This design was run with modified .lib files in place of the original ASAP7 PDK's. Gate delays, capacitances and power were changed (see the excerpt below), so these are not the results of the original ASAP7. The PDK's .lef, .gds and wire RC files are unchanged.

$ cat src/rtl/quad_encoder_reader.sv
// Quadrature encoder reader: A/B/index pins -> position, velocity, status.
// Ports: clk, resetn, JB[2:0], rd_en/rd_sel -> data_out/data_valid; wr_en/data_in; err.
module quad_encoder_reader #(
  parameter int DEBOUNCE   = 4,
  parameter int VEL_WINDOW = 1000000,
  parameter bit INVERT_DIR = 1'b0
) (
  input  logic        clk,
  input  logic        resetn,
  input  logic [2:0]  JB,
  input  logic        rd_en,
  input  logic [1:0]  rd_sel,
  input  logic        wr_en,
  input  logic [31:0] data_in,
  output logic [31:0] data_out,
  output logic        data_valid,
  output logic        err
);

  localparam int CW = (DEBOUNCE > 1) ? $clog2(DEBOUNCE) : 1;
  localparam int WW = (VEL_WINDOW > 1) ? $clog2(VEL_WINDOW) : 1;
  localparam logic [CW-1:0] CNT_LAST = CW'(DEBOUNCE - 1);
  localparam logic [WW-1:0] WIN_LAST = WW'(VEL_WINDOW - 1);

  logic [2:0]         sync1;
  logic [2:0]         sync2;
  logic [2:0]         filt;
  logic [2:0][CW-1:0] cnt;

  logic [2:0]  prev;
  logic [1:0]  ph_now;
  logic [1:0]  ph_prev;
  logic [1:0]  ph_diff;
  logic        fwd;
  logic        rev;
  logic        bad;
  logic        up;
  logic        dn;
  logic        idx_rise;
  logic [31:0] step;

  logic [31:0] position;
  logic [31:0] velocity;
  logic [31:0] acc;
  logic [WW-1:0] win_cnt;
  logic        idx_seen;
  logic        dir;
  logic [31:0] status;
  logic [31:0] rd_word;

  always_ff @(posedge clk or negedge resetn) begin
    if (!resetn) begin
      sync1 <= '0;
      sync2 <= '0;
      filt  <= '0;
      cnt   <= '0;
    end else begin
      sync1 <= JB;
      sync2 <= sync1;
      for (int i = 0; i < 3; i++) begin
        if (sync2[i] == filt[i]) begin
          cnt[i] <= '0;
        end else if (cnt[i] == CNT_LAST) begin
          filt[i] <= sync2[i];
          cnt[i]  <= '0;
        end else begin
          cnt[i] <= cnt[i] + CW'(1);
        end
      end
    end
  end

  // Gray -> binary phase; the phase difference mod 4 gives the move.
  assign ph_now  = {filt[1], filt[1] ^ filt[0]};
  assign ph_prev = {prev[1], prev[1] ^ prev[0]};
  assign ph_diff = ph_now - ph_prev;

  always_comb begin
    fwd = 1'b0;
    rev = 1'b0;
    bad = 1'b0;
    unique case (1'b1)
      (ph_diff == 2'd1): fwd = 1'b1;
      (ph_diff == 2'd3): rev = 1'b1;
      (ph_diff == 2'd2): bad = 1'b1;
      default: ;
    endcase
  end

  assign up       = INVERT_DIR ? rev : fwd;
  assign dn       = INVERT_DIR ? fwd : rev;
  assign step     = up ? 32'd1 : (dn ? 32'hFFFF_FFFF : 32'd0);
  assign idx_rise = filt[2] & ~prev[2];

  assign status = {26'd0, filt, idx_seen, dir, err};

  always_comb begin
    rd_word = '0;
    unique case (1'b1)
      (rd_sel == 2'b00): rd_word = position;
      (rd_sel == 2'b01): rd_word = velocity;
      (rd_sel == 2'b10): rd_word = status;
      (rd_sel == 2'b11): rd_word = '0;
    endcase
  end

  always_ff @(posedge clk or negedge resetn) begin
    if (!resetn) begin
      prev       <= '0;
      position   <= '0;
      velocity   <= '0;
      acc        <= '0;
      win_cnt    <= '0;
      idx_seen   <= 1'b0;
      dir        <= 1'b0;
      err        <= 1'b0;
      data_out   <= '0;
      data_valid <= 1'b0;
    end else begin
      prev <= filt;
      if (up) begin
        dir <= 1'b1;
      end else if (dn) begin
        dir <= 1'b0;
      end
      // A write overrides any step decoded in the same cycle.
      if (wr_en) begin
        position <= data_in;
        err      <= 1'b0;
        idx_seen <= 1'b0;
      end else begin
        position <= position + step;
        if (bad) begin
          err <= 1'b1;
        end
        if (idx_rise) begin
          idx_seen <= 1'b1;
        end
      end
      if (win_cnt == WIN_LAST) begin
        win_cnt  <= '0;
        velocity <= acc + step;
        acc      <= '0;
      end else begin
        win_cnt <= win_cnt + WW'(1);
        acc     <= acc + step;
      end
      data_valid <= rd_en;
      if (rd_en) begin
        data_out <= rd_word;
      end
    end
  end

endmodule

$ cat config.mk
export PLATFORM = asap7
export DESIGN_NAME = quad_encoder_reader
export DESIGN_NICKNAME = d
export VERILOG_FILES = /design/src/rtl/quad_encoder_reader.sv
export SDC_FILE = /design/constraint.sdc
export NUM_CORES = 1
export LEC_CHECK = 0
export CAP_MARGIN = 20
export CORE_MARGIN = 0.75
export CORE_UTILIZATION = 30
export CORNER = TC
export CTS_CLUSTER_DIAMETER = 30
export DETAILED_ROUTE_END_ITERATION = 8
export DONT_BUFFER_PORTS = 1
export GPL_TIMING_DRIVEN = 1
export PLACE_DENSITY = 0.53
export SLEW_MARGIN = 40
export SYNTH_ARGS = -nofsm -noshare
export SYNTH_HDL_FRONTEND = slang
export SYNTH_SLANG_ARGS = --single-unit
export TC_NLDM_LIB_FILES = /design/modified/asap7sc7p5t_AO_RVT_TT_nldm_211120.lib /design/modified/asap7sc7p5t_INVBUF_RVT_TT_nldm_220122.lib /design/modified/asap7sc7p5t_OA_RVT_TT_nldm_211120.lib /design/modified/asap7sc7p5t_SIMPLE_RVT_TT_nldm_211120.lib /design/modified/asap7sc7p5t_SEQ_RVT_TT_nldm_220123.lib
$ cat constraint.sdc
# times in ps, capacitances in fF
create_clock -name clk -period 1659 [get_ports clk]
set_input_delay 248.85 -clock clk [delete_from_list [all_inputs] [get_ports clk]]
set_output_delay 248.85 -clock clk [all_outputs]
set_load 1 [all_outputs]
$ cat asap7_excerpts/config.mk
# From asap7/config.mk (excerpt)
# A value set with ?= is a default, which the design's own settings replace.
export DONT_USE_CELLS          = *x1p*_ASAP7* *xp*_ASAP7*
export DONT_USE_CELLS          += SDF* ICG*
export PLACE_DENSITY ?= 0.60
export MIN_ROUTING_LAYER       ?= M2
export MIN_CLK_ROUTING_LAYER   ?= M4
export MAX_ROUTING_LAYER       ?= M7
$ cat asap7_excerpts/tech.lef
# From asap7/lef/asap7_tech_1x_201209.lef (excerpt)
LAYER M2
  TYPE ROUTING ;
  DIRECTION HORIZONTAL ;
  WIDTH 0.018 ;
  PITCH 0.045 0.036 ;
END M2
LAYER M3
  TYPE ROUTING ;
  DIRECTION VERTICAL ;
  PITCH 0.036 ;
  WIDTH 0.018 ;
END M3
LAYER M4
  TYPE ROUTING ;
  DIRECTION HORIZONTAL ;
  PITCH 0.048 ;
  WIDTH 0.024 ;
END M4
LAYER M5
  TYPE ROUTING ;
  DIRECTION VERTICAL ;
  PITCH 0.048 ;
  WIDTH 0.024 ;
END M5
LAYER M6
  TYPE ROUTING ;
  DIRECTION HORIZONTAL ;
  PITCH 0.064 ;
  WIDTH 0.032 ;
END M6
LAYER M7
  TYPE ROUTING ;
  DIRECTION VERTICAL ;
  PITCH 0.064 ;
  WIDTH 0.032 ;
  TYPE ROUTING ;
  DIRECTION VERTICAL ;
END M7
# From asap7/lef/asap7sc7p5t_28_R_1x_220121a.lef (excerpt)
SITE asap7sc7p5t
  CLASS CORE ;
  SIZE 0.054 BY 0.270 ;
END asap7sc7p5t
$ cat asap7_excerpts/setRC.tcl
# From asap7/setRC.tcl (excerpt)
# Resistance in kohm and capacitance in fF, per um of wire. Final timing uses extracted values instead.
set_layer_rc -layer M2 -resistance 4.62311E-02 -capacitance 1.84542E-01
set_layer_rc -layer M3 -resistance 3.63251E-02 -capacitance 1.53955E-01
set_layer_rc -layer M4 -resistance 2.03083E-02 -capacitance 1.89434E-01
set_layer_rc -layer M5 -resistance 1.93005E-02 -capacitance 1.71593E-01
set_layer_rc -layer M6 -resistance 1.18619E-02 -capacitance 1.76146E-01
set_layer_rc -layer M7 -resistance 1.25311E-02 -capacitance 1.47030E-01
set_wire_rc -signal -resistance 3.23151E-02 -capacitance 1.73323E-01
set_wire_rc -clock -resistance 5.13971E-02 -capacitance 1.44549E-01
$ cat asap7_excerpts/modified/cells.lib
/* modified .lib (not the original values) */
/* Excerpt of the modified library that the flow read. Cells: for some kinds of gate, the type with
   the most instances after synthesis of the first run. It also covers part of the worst setup path
   after synthesis of the first run. Delay tables are given for some arcs of that path, cut to the
   rows and columns near its slews and loads. Where several tables fit an arc's edges, the slowest
   sets its delay; tables that set no delay on this path are left out. Further tables are examples,
   with their first few index points only. Units and nominal conditions, the same in each file, are
   given once. Everything else is left out. */
/* /design/modified/asap7sc7p5t_AO_RVT_TT_nldm_211120.lib (modified) */
library (asap7sc7p5t_AO_RVT_TT_nldm_211120) {
  delay_model : table_lookup;
  capacitive_load_unit (1,ff);
  leakage_power_unit : "1pW";
  time_unit : "1ps";
  voltage_unit : "1V";
  nom_voltage : 0.7;
  lu_table_template (delay_template_7x7_x1) {
    variable_1 : input_net_transition;
    variable_2 : total_output_net_capacitance;
  }
  cell (AO21x1_ASAP7_75t_R) {
    area : 0.08748;
    leakage_power () {
      value : 126.186;
    }
    pin (Y) {
      direction : output;
      function : "(A1 * A2) + (B)";
      timing () {
        related_pin : "B";
        timing_sense : positive_unate;
        timing_type : combinational;
        when : "(!A1 * A2)";
        cell_fall (delay_template_7x7_x1) {
          index_1 ("5, 10, 20, 40");
          index_2 ("2.88, 5.76, 11.52");
          values ( \
            "23.011, 30.6519, 45.4944", \
            "23.995, 31.6404, 46.4869", \
            "26.0074, 33.6585, 48.5093", \
            "29.5721, 37.2618, 52.1297" \
          );
        }
      }
    }
    pin (A1) {
      direction : input;
      capacitance : 0.417019;
    }
    pin (A2) {
      direction : input;
      capacitance : 0.427515;
    }
    pin (B) {
      direction : input;
      capacitance : 0.428053;
    }
  }
}
/* /design/modified/asap7sc7p5t_INVBUF_RVT_TT_nldm_220122.lib (modified) */
library (asap7sc7p5t_INVBUF_RVT_TT_nldm_211120) {
  lu_table_template (delay_template_7x7_x1) {
    variable_1 : input_net_transition;
    variable_2 : total_output_net_capacitance;
  }
  cell (BUFx2_ASAP7_75t_R) {
    area : 0.0729;
    leakage_power () {
      value : 173.261;
    }
    pin (Y) {
      direction : output;
      function : "A";
      timing () {
        related_pin : "A";
        timing_sense : positive_unate;
        timing_type : combinational;
        cell_fall (delay_template_7x7_x1) {
          index_1 ("10, 20, 40");
          index_2 ("5.76, 11.52");
          values ( \
            "29.6276, 39.6935", \
            "33.2961, 43.468", \
            "40.2539, 50.3603" \
          );
        }
      }
    }
    pin (A) {
      direction : input;
      capacitance : 0.518251;
    }
  }
  cell (INVx1_ASAP7_75t_R) {
    area : 0.04374;
    leakage_power () {
      value : 75.2034;
    }
    pin (Y) {
      direction : output;
      function : "!A";
      timing () {
        related_pin : "A";
        timing_sense : negative_unate;
        timing_type : combinational;
        cell_fall (delay_template_7x7_x1) {
          index_1 ("5, 10, 20, 40, 80");
          index_2 ("1.44, 2.88, 5.76");
          values ( \
            "8.64811, 13.4704, 23.0964", \
            "10.4644, 15.2819, 24.8737", \
            "13.7755, 18.9538, 28.5279", \
            "18.3573, 25.3207, 36.1005", \
            "24.4294, 34.1925, 48.5568" \
          );
        }
      }
    }
    pin (A) {
      direction : input;
      capacitance : 0.43395;
    }
  }
}
/* /design/modified/asap7sc7p5t_OA_RVT_TT_nldm_211120.lib (modified) */
library (asap7sc7p5t_OA_RVT_TT_nldm_211120) {
  lu_table_template (delay_template_7x7_x1) {
    variable_1 : input_net_transition;
    variable_2 : total_output_net_capacitance;
  }
  cell (OA21x2_ASAP7_75t_R) {
    area : 0.10206;
    leakage_power () {
      value : 190.27;
    }
    pin (Y) {
      direction : output;
      function : "(A1 * B) + (A2 * B)";
    }
    pin (A1) {
      direction : input;
      capacitance : 0.427107;
    }
    pin (A2) {
      direction : input;
      capacitance : 0.450366;
    }
    pin (B) {
      direction : input;
      capacitance : 0.440944;
    }
  }
  cell (OA31x2_ASAP7_75t_R) {
    area : 0.2187;
    pin (Y) {
      direction : output;
      function : "(A1 * B1) + (A2 * B1) + (A3 * B1)";
      timing () {
        related_pin : "A2";
        timing_sense : positive_unate;
        timing_type : combinational;
        cell_fall (delay_template_7x7_x1) {
          index_1 ("10, 20");
          index_2 ("1.44, 2.88, 5.76");
          values ( \
            "28.1602, 32.1216, 38.6388", \
            "30.8948, 34.8494, 41.3836" \
          );
        }
      }
    }
    pin (A1) {
      direction : input;
      capacitance : 0.678952;
    }
    pin (A2) {
      direction : input;
      capacitance : 0.682464;
    }
    pin (A3) {
      direction : input;
      capacitance : 0.819003;
    }
    pin (B1) {
      direction : input;
      capacitance : 0.386386;
    }
  }
}
/* /design/modified/asap7sc7p5t_SIMPLE_RVT_TT_nldm_211120.lib (modified) */
library (asap7sc7p5t_SIMPLE_RVT_TT_nldm_211120) {
  lu_table_template (delay_template_7x7_x1) {
    variable_1 : input_net_transition;
    variable_2 : total_output_net_capacitance;
  }
  power_lut_template (power_template_7x7_x1) {
    variable_1 : input_transition_time;
    variable_2 : total_output_net_capacitance;
  }
  cell (AND2x2_ASAP7_75t_R) {
    area : 0.08748;
    leakage_power () {
      value : 203.709;
    }
    pin (Y) {
      direction : output;
      function : "(A * B)";
      timing () {
        related_pin : "A";
        timing_sense : positive_unate;
        timing_type : combinational;
        cell_rise (delay_template_7x7_x1) {
          index_1 ("5, 10, 20");
          index_2 ("1.44, 2.88, 5.76");
          values ( \
            "16.0897, 19.0566, 24.2114", \
            "17.0927, 20.0506, 25.2252", \
            "19.0042, 21.9571, 27.1185" \
          );
        }
      }
      internal_power () {
        related_pin : "B";
        rise_power (power_template_7x7_x1) {
          index_1 ("5, 10");
          index_2 ("1.44, 2.88");
          values ( \
            "0.208365, 0.217799", \
            "0.204341, 0.21367" \
          );
        }
      }
    }
    pin (A) {
      direction : input;
      capacitance : 0.473659;
    }
    pin (B) {
      direction : input;
      capacitance : 0.515796;
    }
  }
  cell (FAx1_ASAP7_75t_R) {
    area : 0.20412;
    leakage_power () {
      value : 210.067;
    }
    pin (CON) {
      direction : output;
      function : "(!A * !B) + (!A * !CI) + (!B * !CI)";
      timing () {
        related_pin : "B";
        timing_sense : negative_unate;
        timing_type : combinational;
        when : "(!A * CI)";
        cell_rise (delay_template_7x7_x1) {
          index_1 ("10, 20, 40, 80");
          index_2 ("1.44, 2.88");
          values ( \
            "35.1091, 49.4992", \
            "39.1333, 53.5319", \
            "47.11, 61.5106", \
            "61.4702, 78.3337" \
          );
        }
      }
    }
    pin (SN) {
      direction : output;
      function : "(A * B * !CI) + (A * !B * CI) + (!A * B * CI) + (!A * !B * !CI)";
    }
    pin (A) {
      direction : input;
      capacitance : 1.22406;
    }
    pin (B) {
      direction : input;
      capacitance : 1.3378;
    }
    pin (CI) {
      direction : input;
      capacitance : 1.00129;
    }
  }
  cell (NAND2x1_ASAP7_75t_R) {
    area : 0.08748;
    leakage_power () {
      value : 72.9884;
    }
    pin (Y) {
      direction : output;
      function : "(!A) + (!B)";
      timing () {
        related_pin : "A";
        timing_sense : negative_unate;
        timing_type : combinational;
        cell_rise (delay_template_7x7_x1) {
          index_1 ("5, 10");
          index_2 ("0.72, 1.44, 2.88");
          values ( \
            "9.23562, 11.8738, 17.0193", \
            "10.7623, 13.4871, 18.6154" \
          );
        }
      }
    }
    pin (A) {
      direction : input;
      capacitance : 0.722834;
    }
    pin (B) {
      direction : input;
      capacitance : 0.722942;
    }
  }
  cell (NOR2x1_ASAP7_75t_R) {
    area : 0.08748;
    leakage_power () {
      value : 77.139;
    }
    pin (Y) {
      direction : output;
      function : "(!A * !B)";
      timing () {
        related_pin : "A";
        timing_sense : negative_unate;
        timing_type : combinational;
        cell_rise (delay_template_7x7_x1) {
          index_1 ("5, 10, 20");
          index_2 ("0.72, 1.44, 2.88");
          values ( \
            "10.0658, 13.1087, 19.1032", \
            "11.6966, 14.7635, 20.7891", \
            "14.2857, 17.6984, 23.7564" \
          );
        }
      }
    }
    pin (A) {
      direction : input;
      capacitance : 1.00136;
    }
    pin (B) {
      direction : input;
      capacitance : 1.01718;
    }
  }
  cell (OR3x1_ASAP7_75t_R) {
    area : 0.08748;
    leakage_power () {
      value : 100.762;
    }
    pin (Y) {
      direction : output;
      function : "(A) + (B) + (C)";
      timing () {
        related_pin : "A";
        timing_sense : positive_unate;
        timing_type : combinational;
        cell_fall (delay_template_7x7_x1) {
          index_1 ("20, 40");
          index_2 ("0.72, 1.44");
          values ( \
            "36.4768, 40.8888", \
            "43.2076, 47.7193" \
          );
        }
      }
    }
    pin (A) {
      direction : input;
      capacitance : 0.585594;
    }
    pin (B) {
      direction : input;
      capacitance : 0.547531;
    }
    pin (C) {
      direction : input;
      capacitance : 0.547815;
    }
  }
  cell (TIEHIx1_ASAP7_75t_R) {
    area : 0.04374;
    leakage_power () {
      value : 0.63132;
    }
    pin (H) {
      direction : output;
      function : "1";
    }
  }
  cell (XNOR2x2_ASAP7_75t_R) {
    area : 0.16038;
    leakage_power () {
      value : 227.076;
    }
    pin (Y) {
      direction : output;
      function : "(A * B) + (!A * !B)";
      internal_power () {
        related_pin : "B";
        when : "!A";
        rise_power (power_template_7x7_x1) {
          index_1 ("5, 10");
          index_2 ("1.44, 2.88, 5.76");
          values ( \
            "0.470103, 0.477628, 0.485022", \
            "0.466303, 0.473515, 0.480638" \
          );
        }
      }
    }
    pin (A) {
      direction : input;
      capacitance : 0.885116;
    }
    pin (B) {
      direction : input;
      capacitance : 0.855717;
    }
  }
  cell (XOR2x2_ASAP7_75t_R) {
    area : 0.16038;
    pin (Y) {
      direction : output;
      function : "(A * !B) + (!A * B)";
      timing () {
        related_pin : "A";
        timing_sense : negative_unate;
        timing_type : combinational;
        when : "B";
        cell_rise (delay_template_7x7_x1) {
          index_1 ("40, 80");
          index_2 ("1.44, 2.88");
          values ( \
            "45.192, 49.26", \
            "53.197, 57.2437" \
          );
        }
      }
    }
    pin (A) {
      direction : input;
      capacitance : 0.837962;
    }
    pin (B) {
      direction : input;
      capacitance : 0.884548;
    }
  }
}
/* /design/modified/asap7sc7p5t_SEQ_RVT_TT_nldm_220123.lib (modified) */
library (asap7sc7p5t_SEQ_RVT_TT_nldm_220123) {
  lu_table_template (delay_template_7x7) {
    variable_1 : input_net_transition;
    variable_2 : total_output_net_capacitance;
  }
  power_lut_template (passive_power_template_7x1) {
    variable_1 : input_transition_time;
  }
  cell (DFFASRHQNx1_ASAP7_75t_R) {
    area : 0.37908;
    leakage_power () {
      value : 239.501;
    }
    pin (QN) {
      direction : output;
      function : "IQN";
      timing () {
        related_pin : "CLK";
        timing_sense : non_unate;
        timing_type : rising_edge;
        cell_fall (delay_template_7x7) {
          index_1 ("5, 10");
          index_2 ("2.88, 5.76");
          values ( \
            "78.6428, 94.355", \
            "80.6661, 96.3782" \
          );
        }
      }
    }
    pin (CLK) {
      direction : input;
      capacitance : 0.472157;
      internal_power () {
        when : "(!D * !RESETN * !SETN * !QN)";
        rise_power (passive_power_template_7x1) {
          index_1 ("5, 10");
          values ( \
            "0.456594, 0.451625" \
          );
        }
      }
    }
    pin (D) {
      direction : input;
      capacitance : 0.572913;
    }
    pin (RESETN) {
      direction : input;
      capacitance : 0.754586;
    }
    pin (SETN) {
      direction : input;
      capacitance : 1.10104;
    }
    ff (IQN,IQNN) {
      clear : "!SETN";
      clocked_on : "CLK";
      next_state : "!D";
      preset : "!RESETN";
    }
  }
}
The following results are with the modified .lib, not the original.
== Use of the excerpt's cells after synthesis of the first run ==
{| class="wikitable"
|+ Cells by type
! cell type !! number !! area of all instances (um^2)
|-
| DFFASRHQNx1 || 170 || 64.444
|-
| BUFx2 || 122 || 8.894
|-
| AND2x2 || 117 || 10.235
|-
| XNOR2x2 || 114 || 18.283
|-
| AO21x1 || 101 || 8.835
|-
| INVx1 || 97 || 4.243
|-
| NAND2x1 || 65 || 5.686
|-
| OA21x2 || 55 || 5.613
|-
| OR3x1 || 33 || 2.887
|-
| NOR2x1 || 31 || 2.712
|-
| XOR2x2 || 23 || 3.689
|-
| OA31x2 || 2 || 0.437
|-
| FAx1 || 2 || 0.408
|-
| TIEHIx1 || 1 || 0.044
|-
| types not in the excerpt (22) || 272 || 31.741
|-
| all cells || 1205 || 168.151
|}

== Cell delays on the worst setup path before layout of the first run ==
OpenSTA, ideal clock, no wires.

* Path type: reg2reg
* Launch clock arrival: 0.0 ps

{| class="wikitable"
|+ Arcs
! cell type !! timing arc !! transitions !! input slew (ps) !! load (fF) !! arc delay (ps) !! output arrival (ps)
|-
| DFFASRHQNx1 || CLK to QN || rise to fall || 0.0 || 4.29 || 84.3 || 84.3
|-
| XOR2x2 || A to Y || fall to rise || 55.1 || 2.39 || 50.9 || 135.2
|-
| AND2x2 || A to Y || rise to rise || 18.7 || 0.95 || 17.7 || 153.0
|-
| INVx1 || A to Y || rise to fall || 8.1 || 1.73 || 10.8 || 163.8
|-
| BUFx2 || A to Y || fall to fall || 14.2 || 6.33 || 32.2 || 195.9
|-
| BUFx2 || A to Y || fall to fall || 26.5 || 6.54 || 36.9 || 232.9
|-
| BUFx2 || A to Y || fall to fall || 27.5 || 7.58 || 39.1 || 272.0
|-
| FAx1 || B to CON || fall to rise || 31.0 || 1.69 || 46.0 || 318.0
|-
| INVx1 || A to Y || rise to fall || 67.8 || 2.02 || 26.2 || 344.1
|-
| OR3x1 || A to Y || fall to fall || 29.5 || 1.11 || 42.1 || 386.2
|-
| OA31x2 || A2 to Y || fall to fall || 18.3 || 0.43 || 27.7 || 413.9
|-
| AO21x1 || B to Y || fall to fall || 11.1 || 2.89 || 24.3 || 438.1
|-
| OR4x1 || A to Y || fall to fall || 19.5 || 0.89 || 43.9 || 482.1
|-
| OA21x2 || A1 to Y || fall to fall || 18.8 || 0.89 || 29.1 || 511.2
|-
| XNOR2x2 || A to Y || fall to rise || 10.7 || 0.97 || 31.4 || 542.6
|-
| OA21x2 || A2 to Y || rise to rise || 11.3 || 0.57 || 22.6 || 565.1
|}

* Data arrival time: 565.1 ps
* Data required time: 1636.8 ps
* Path slack: 1071.7 ps

The following results are with the modified .lib, not the original.
==> impl_metrics.json, run 1 <==
{
  "status": "finished, final reports clean",
  "drc_errors": 0,
  "rsz0062_at_grt": "false",
  "yosys-top-cells-area": "DFFASRHQNx1 38%, XNOR2x2 11%, AND2x2 6.1%, BUFx2 5.3%, AO21x1 5.3%",
  "grt_pass1_wl_mm": 5.625,
  "dr_wl_m4_um": 277,
  "seq_area_um2": 64.44,
  "clk_pin_slew_worst_paths_ps": 14,
  "grt_max_degree": 171,
  "ios": 75,
  "num-nets-final": 1325,
  "min_path_type": "flip-flop to flip-flop",
  "ff2ff_setup_slack_ps": 864,
  "hold-path-endpoint": "sync2[0]",
  "period_share_pct": 47.92,
  "synth_seq_area_share_pct": 38.32,
  "drive_above_1_share_pct": 29.96,
  "m2_length_mm": 1.560,
  "setup_tns_ps": 0,
  "cts_hold_buffers": 0,
  "cts_inserted_buffers": 17,
  "synth_top_area_share_pct": 38.32,
  "antenna_left": 0,
  "worstPathRequired_ps": 1719,
  "hpwl_mm": 2.507,
  "drt_wl_total_mm": 3.649,
  "r2r-start": "filt[1]",
  "synth_most_common_cell": "DFFASRHQNx1",
  "place_inst": 1433,
  "hold_ws_ps": 51.01,
  "grt.total_usage_pct": 6.965,
  "cts-resized-gates": 0,
  "cts_root_buffer": "BUFx8",
  "relSlewSlack_pct": 36.87,
  "startpoint_type": "flip-flop",
  "crit_arrival_ps": 855,
  "start_util_pct": 30.27,
  "ys_ff_latch": 170,
  "r2r-end": "velocity[28]",
  "fin_cells": 1469,
  "finalWorstPathRequiredPeriod_ps": 795.0,
  "cp_max_fo": 46,
  "multi_input_area_um2": 90.53,
  "clock_sinks": 170,
  "powerDensity_nw_per_um2": 6227,
  "min_from": "sync1[0]",
  "antennaDiodeCount": 0,
  "place.gp.congestion": 0.5479,
  "end_kind": "flip-flop",
  "gr-total-overflow": 0,
  "yosys_most_used_dff": "DFFASRHQNx1",
  "cap_violations": 0,
  "worstSkewPairLatency_ps": 85,
  "ys_types": 36,
  "avgSynthCellArea_um2": 0.1395,
  "tightestPinTransition_ps": 202.0,
  "dr.max_layer_used": "M5",
  "path_class": "flip-flop to flip-flop",
  "async_reset_ff_share_pct": 100.0,
  "grt_pass1_vias": 10030,
  "placed_area_um2": 172.6,
  "utilization_pct": 32.84,
  "drt_pass1_iterations": 4,
  "peakVddDrop_uv": 1848,
  "synth_top_cell_by_area": "DFFASRHQNx1",
  "p_leak_nw": 131.2,
  "nFillCells": 2526,
  "area_delta_synth_final_pct": 8.498,
  "first_iter_violations": 218,
  "rr_worst_depth": 14,
  "cts_tree": "done",
  "io_buffers": 0,
  "synth_area_um2": 168.2,
  "rows": 87,
  "clk_path_buf_depth": 2,
  "hold_depth": 1,
  "fin_skew_ps": 8.395,
  "slew_viol_final": 0,
  "synth.yosys.warnings": 1,
  "detailroute.via_count": 11230,
  "die_x_um": 25.17,
  "fp.coreArea_um2": 555.6,
  "setup_violations": 0,
  "cts_htree_levels": 4,
  "wl_per_cell_um": 2.484,
  "die_area_um2": 633.7,
  "synth_common_cells": "170 x DFFASRHQNx1, 122 x BUFx2, 117 x AND2x2, 114 x XNOR2x2, 101 x AO21x1",
  "syn_inst": 1205,
  "hold_viol_final": 0,
  "dieHeight_um": 25.17,
  "viasPerCell": 7.647,
  "post-cts-setup-buffer-count": 0,
  "fin_area_um2": 182.4,
  "dr_wl_m3_mm": 1.755,
  "clock.fmax_mhz": 1258
}
state kept, by name (all words and copies together) (netlist names):
register and cells:
sync1 3, acc 32, prev 3, data_out 32, sync2 3, cnt 6
position 32, err 1, velocity 32, data_valid 1, dir 1, idx_seen 1
filt 3, win_cnt 20
report_power, final:
part | switching [mW] | internal [mW] | total [mW]
logic | 0.244 | 0.403 | 0.648
registers | 0.0707 | 0.265 | 0.336
clock network | 0.0578 | 0.0942 | 0.152
layer usage:
layer | up-vias | track usage, %
M7 | - | 0
M2 | 6500 | 17.43
M1 | 4091 | -
M6 | 0 | 0
M3 | 572 | 13.11
M4 | 70 | 2.139
M5 | 0 | 1.402
worst max-delay path by stage:
stage,from,endpoint,depth (start not counted)
floorplan,filt[1],velocity[28],15
finish,filt[1],velocity[28],14
detailed placement,filt[1],velocity[28],13
global route,filt[1],velocity[28],14
global placement,filt[1],velocity[28],13
CTS,filt[1],velocity[28],13
cell usage in the layout (no fill, tap or decap), types with 5 or more instances in the layout:
cell	count
DFFASRHQNx1	170
XNOR2x2	114
BUFx16f	16
XOR2x2	23
OR5x1	17
OA21x2	55
OA211x2	11
NAND2x1	65
TIEHIx1	170
AND5x1	17
OR2x2	11
AO21x1	101
OAI21x1	14
AND4x1	57
AOI21x1	29
AO22x1	5
AO32x1	25
AND2x2	117
INVx1	95
OR3x1	33
AND3x1	27
OAI22x1	29
OR4x1	9
NOR2x1	31
stage by stage:
stage	setup slack (ps)	total power [mW]
5_1_grt	835.9	1.177
6_report	864.0	1.136
3_5_place_dp	802.5	0.9790
4_1_cts	797.1	1.131
3_3_place_gp	812.0	0.9763
2_1_floorplan	1072	0.9621
critical path, stage by stage (launching register included):
cell         delay [ps]
DFFASRHQNx1          93
XOR2x2               82
AND2x2               41
BUFx12f              30
INVx2                56
BUFx3                72
FAx1                 81
INVx1                34
OR3x1                47
OA31x2               29
AO21x1               28
OR4x1                48
OA21x2               30
XNOR2x2              32
OA21x2               23
cells by family (layout without fill, tap and decap cells):
group	count (synthesis)	count (layout)	synth area share, %
fa+ha+maj	2	2	0.2428
xor+xnor	137	137	13.07
simple gates	388	388	21.52
compound gates	288	288	19.01
flops	170	170	38.32
buf+inv	219	140	7.812
other cells	1	170	0.02601
area by class of cell:
cell class                      instances  share of cell area [%]
Clock inverter                         14                   1.670
Timing Repair Buffer                   11                   1.215
Multi-Input combinational cell        815                   49.62
Inverter                               97                   2.342
Tap cell                              174                   2.781
Clock buffer                           18                   2.973
Tie cell                              170                   4.076
Sequential cell                       170                   35.32
No activity file was read; power rests on OpenSTA's default activity.
==> inputs of run 2 (changes only) <==
--- a/config.mk
+++ b/config.mk
@@ -13,7 +13,7 @@
 export DETAILED_ROUTE_END_ITERATION = 8
 export DONT_BUFFER_PORTS = 1
 export GPL_TIMING_DRIVEN = 1
-export PLACE_DENSITY = 0.53
+export PLACE_DENSITY = 0.55
 export SLEW_MARGIN = 40
 export SYNTH_ARGS = -nofsm -noshare
 export SYNTH_HDL_FRONTEND = slang
==> constraint.sdc (replaced) <==
# times in ps, capacitances in fF
create_clock -name clk -period 690 [get_ports clk]
set_input_delay 103.5 -clock clk [delete_from_list [all_inputs] [get_ports clk]]
set_output_delay 103.5 -clock clk [all_outputs]
set_load 1 [all_outputs]
The following results are with the modified .lib, not the original.
==> impl_metrics.json, run 2 (same netlist as run 1, synthesis figures left out) <==
{
  "grt_max_degree": 122,
  "setup_violations": 0,
  "nFillCells": 2571,
  "viasPerCell": 7.587,
  "path_buf_inv": 2,
  "fin_skew_ps": 9.301,
  "start_util_pct": 30.27,
  "switchingPower_mw": 0.8885,
  "rows": 87,
  "wl_per_cell_um": 2.459,
  "tightestPinTransition_ps": 177.8,
  "netSwitchingFraction_pct": 32.81,
  "dr_wl_m4_um": 320,
  "internal_power_mw": 1.819,
  "setup_tns_ps": 0,
  "cts_inserted_buffers": 17,
  "die_area_um2": 633.7,
  "clock_sinks": 170,
  "worstPathRequired_ps": 748,
  "gr-total-overflow": 0,
  "hpwl_mm": 2.494,
  "post-cts-setup-buffer-count": 0,
  "drc_errors": 0,
  "peakVddDrop_uv": 5425,
  "dr.max_layer_used": "M5",
  "area_delta_synth_final_pct": 8.185,
  "min_path_type": "input pin to flip-flop",
  "relSlewSlack_pct": 44.44,
  "crit_chain": "XOR2x2 > AND2x2 > INVx2 > FAx1 > INVx1 > OR3x1 > OA31x2 > AO21x1 > OR4x1 > OA21x2 > XNOR2x2 > OA21x2",
  "clk_path_buf_depth": 2,
  "finalWorstPathRequiredPeriod_ps": 618.7,
  "die_x_um": 25.17,
  "num-nets-final": 1337,
  "dieHeight_um": 25.17,
  "hold_viol_final": 0,
  "p_clk_share_pct": 13.0,
  "cpLargestDelayFamily": "simple AND/OR/NAND/NOR gates",
  "detailroute.via_count": 11240,
  "p_leak_nw": 131.6,
  "drt_wl_total_mm": 3.642,
  "period_share_pct": 89.67,
  "place.gp.congestion": 0.5647,
  "grt_pass1_vias": 9846,
  "io_buffers": 0,
  "cts_tree": "done",
  "antenna_left": 0,
  "grt.total_usage_pct": 6.858,
  "cap_violations": 0,
  "slew_viol_final": 0,
  "status": "finished, final reports clean",
  "rsz0062_at_grt": "false",
  "placed_area_um2": 173.3,
  "cp_max_fo": 22,
  "fin_area_um2": 181.9,
  "m2_length_mm": 1.547,
  "crit_slowest_cell": "DFFASRHQNx1",
  "ios": 75,
  "end_kind": "flip-flop",
  "first_iter_violations": 274,
  "cts_htree_levels": 4,
  "clock.fmax_mhz": 1616,
  "dr_wl_m3_mm": 1.725,
  "grt_pass1_wl_mm": 5.535,
  "slowest_delay_ps": 93,
  "cts_root_buffer": "BUFx8",
  "drt_pass1_iterations": 4,
  "antennaDiodeCount": 0,
  "powerDensity_nw_per_um2": 14890,
  "pwr-share-seq_pct": 29.8,
  "worstSkewPairLatency_ps": 85,
  "final_cell_mix": "170 x DFFASRHQNx1, 170 x TIEHIx1, 117 x AND2x2",
  "combPwrFrac_pct": 57.2,
  "path_class": "flip-flop to flip-flop",
  "fp.coreArea_um2": 555.6,
  "startpoint_type": "flip-flop",
  "clk_pin_slew_worst_paths_ps": 14,
  "crit_arrival_ps": 677,
  "cpMostUsedCell": "OA21x2",
  "drive_above_1_share_pct": 30.45
}
[run 2: cell count changes in the layout (fill, tap and decap cells not counted), sizes merged]
cell,before,now
INV,104,109
CKINVDC,7,1
BUF,29,42
[run 2: metal layers]
metal	vias up	track usage (%)
M5	0	1.364
M4	69	2.291
M6	0	0
M1	4115	-
M7	-	0
M3	573	12.73
M2	6480	17.20
[run 2: through the flow]
stage          hold slack, ps  instances  worst slack, ps  power, mW  utilization (%)
2_1_floorplan           52.66       1374            102.7      2.313                -
6_report                10.20       1481            71.30      2.708            32.74
5_1_grt                 5.126       1481            51.10      2.804            32.74
4_1_cts                0.7329       1474            77.40      2.709            32.51
3_5_place_dp            53.83       1437            86.85      2.351            31.19
3_3_place_gp            53.58       1432            91.93      2.344            31.01
[run 2: final cells by class]
type	instances	area, um^2	area share, %
repair buffers	23	3.208	1.763
well taps	174	5.074	2.789
clock inverters	13	1.400	0.7694
multi-input cells	815	90.53	49.76
tie cells	170	7.436	4.088
clock buffers	19	5.540	3.046
flip-flops and latches	170	64.44	35.43
inverters	97	4.287	2.356
[run 2: power by group through the flow]
stage                     Combinational, mW  Sequential (mW)  Clock [mW]
after floorplan                        1.61            0.700           0
after global placement                 1.53            0.813           0
after detailed placement               1.54            0.814           0
after CTS                              1.54            0.806       0.359
after global routing                   1.62            0.816       0.369
final                                  1.55            0.806       0.353
[run 2: worst paths after layout]
path / to / start / cells after the start / slack (ps)
min in group asynchronous: win_cnt[3] / resetn / 1 / 10
worst max register to register: velocity[28] / filt[1] / 12 / 71
worst max-delay path: velocity[28] / filt[1] / 12 / 71
worst min register to register: sync2[2] / sync1[2] / 1 / 53
worst min-delay path: idx_seen / wr_en / 1 / 10
max in group asynchronous: filt[2] / resetn / 3 / 577
[run 2: repair_timing]
item,in CTS,in global routing
hold endpoints to repair,54,6
endpoints found under the setup margin,0,0
resized for setup,0,0
hold buffers,5,4
[run 2: worst register-to-register path: cells and delay by family (launching register included)]
family / cells / stage delay [ps]
fa+ha+maj: 1 / 52
xor+xnor: 2 / 117
buf+inv: 2 / 63
simple gates: 3 / 158
flops: 1 / 93
compound gates: 4 / 109
==> inputs of run 3 (changes only) <==
--- a/config.mk
+++ b/config.mk
@@ -5,15 +5,15 @@
 export SDC_FILE = /design/constraint.sdc
 export NUM_CORES = 1
 export LEC_CHECK = 0
+export BUFFER_PORTS_ARGS = -buffer_cell BUFx2_ASAP7_75t_R
 export CAP_MARGIN = 20
 export CORE_MARGIN = 0.75
 export CORE_UTILIZATION = 30
 export CORNER = TC
 export CTS_CLUSTER_DIAMETER = 30
 export DETAILED_ROUTE_END_ITERATION = 8
-export DONT_BUFFER_PORTS = 1
 export GPL_TIMING_DRIVEN = 1
-export PLACE_DENSITY = 0.55
+export PLACE_DENSITY = 0.56
 export SLEW_MARGIN = 40
 export SYNTH_ARGS = -nofsm -noshare
 export SYNTH_HDL_FRONTEND = slang
The following results are with the modified .lib, not the original.
==> impl_metrics.json, run 3 (same netlist as run 1, synthesis figures left out) <==
{
  "status": "finished, final reports clean",
  "internal_power_mw": 1.840,
  "p_leak_nw": 140.5,
  "post-cts-setup-buffer-count": 0,
  "netSwitchingFraction_pct": 32.89,
  "combPwrFrac_pct": 57.1,
  "viasPerCell": 7.528,
  "rows": 87,
  "min_path_type": "input pin to asynchronous set/reset pin",
  "fin_area_um2": 188.8,
  "startpoint_type": "flip-flop",
  "pwr-share-seq_pct": 29.4,
  "clock.fmax_mhz": 1684,
  "antennaDiodeCount": 0,
  "cp_max_fo": 23,
  "io_buffers": 74,
  "setup_violations": 0,
  "die_x_um": 25.17,
  "slew_viol_final": 0,
  "grt.total_usage_pct": 6.894,
  "rsz0062_at_grt": "false",
  "drc_errors": 0,
  "fin_skew_ps": 12.63,
  "grt_max_degree": 110,
  "grt_pass1_vias": 10150,
  "crit_arrival_ps": 654,
  "period_share_pct": 86.04,
  "wl_per_cell_um": 2.317,
  "start_util_pct": 30.27,
  "placed_area_um2": 178.5,
  "gr-total-overflow": 0,
  "drt_pass1_iterations": 4,
  "worstSkewPairLatency_ps": 90,
  "clock_sinks": 170,
  "dr_wl_m4_um": 297,
  "utilization_pct": 33.98,
  "cts_hold_buffers": 0,
  "cts_root_buffer": "BUFx8",
  "powerDensity_nw_per_um2": 14520,
  "switchingPower_mw": 0.9018,
  "clk_pin_slew_worst_paths_ps": 16,
  "m2_length_mm": 1.524,
  "num-nets-final": 1404,
  "grt_pass1_wl_mm": 5.584,
  "end_kind": "flip-flop",
  "clk_path_buf_depth": 2,
  "setup_tns_ps": 0,
  "p_clk_share_pct": 13.5,
  "final_cell_mix": "170 x DFFASRHQNx1, 170 x TIEHIx1, 117 x AND2x2",
  "cap_violations": 0,
  "nFillCells": 2589,
  "drive_above_1_share_pct": 33.99,
  "ios": 75,
  "path_class": "flip-flop to flip-flop",
  "peakVddDrop_uv": 5309,
  "drt_wl_total_mm": 3.587,
  "die_area_um2": 633.7,
  "place.gp.congestion": 0.5653,
  "tightestPinTransition_ps": 184.9,
  "fp.coreArea_um2": 555.6,
  "finalWorstPathRequiredPeriod_ps": 593.7,
  "place_inst": 1511,
  "cts_tree": "done",
  "hpwl_mm": 2.514,
  "area_delta_synth_final_pct": 12.27,
  "cts_inserted_buffers": 17,
  "hold_viol_final": 0,
  "dieHeight_um": 25.17,
  "first_iter_violations": 413,
  "antenna_left": 0,
  "relSlewSlack_pct": 42.23,
  "dr_wl_m3_mm": 1.713,
  "cts-resized-gates": 0,
  "worstPathRequired_ps": 751,
  "detailroute.via_count": 11650,
  "fin_cells": 1548,
  "cts_htree_levels": 4
}
[run 3: final timing paths]
path / startpoint / to / slack [ps] / cells after the start
hold / removal: resetn / win_cnt[2] / 2 / 1
setup reg to reg: filt[0] / velocity[28] / 96 / 12
min in group clk: JB[2] / sync1[2] / 12 / 1
max in group asynchronous: resetn / position[27] / 474 / 4
hold reg to reg: sync1[0] / sync2[0] / 54 / 1
setup / recovery: filt[0] / velocity[28] / 96 / 12
[run 3: routing by layer]
metal | global-route usage [%] | share of wire, % | vias up
M4 | 2.006 | 8.3 | 58
M3 | 12.96 | 48 | 585
M1 | - | - | 4249
M7 | 0 | 0 | -
M6 | 0 | 0.028 | 0
M2 | 17.41 | 42 | 6760
M5 | 1.332 | 1.4 | 2
[run 3: layout make-up]
cell class	count	area, um^2	share of cell area [%]
Timing Repair Buffer	90	8.500	4.503
Clock inverter	13	2.989	1.583
Tie cell	170	7.436	3.939
Multi-Input combinational cell	815	90.53	47.95
Clock buffer	19	5.540	2.935
Inverter	97	4.272	2.263
Sequential cell	170	64.44	34.14
Tap cell	174	5.074	2.688
[run 3: critical path, cell delays in order, from the launching register on]
cell and delay (ps):
DFFASRHQNx1 88, XNOR2x2 76, XNOR2x2 58, OR2x2 34, FAx1 40, INVx1 30, OR3x1 46, OA31x2 29
AO21x1 27, OR4x1 49, OA21x2 30, XNOR2x2 32, OA21x2 23
[run 3: through the flow]
stage | worst slack [ps] | hold WS (ps) | power [mW]
floorplan | 102.7 | 52.66 | 2.313
global placement | 113.6 | 53.47 | 2.363
detailed placement | 107.1 | 54.65 | 2.372
CTS | 99.41 | 10.59 | 2.743
global route | 81.05 | 0.03271 | 2.835
finish | 96.32 | 2.478 | 2.742
[run 3: power groups by stage]
stage | Clock [mW] | Sequential, mW | Combinational [mW]
after detailed placement | 0 | 0.815 | 1.56
after global routing | 0.386 | 0.816 | 1.63
after floorplan | 0 | 0.700 | 1.61
final | 0.371 | 0.806 | 1.56
after global placement | 0 | 0.813 | 1.55
after CTS | 0.375 | 0.805 | 1.56
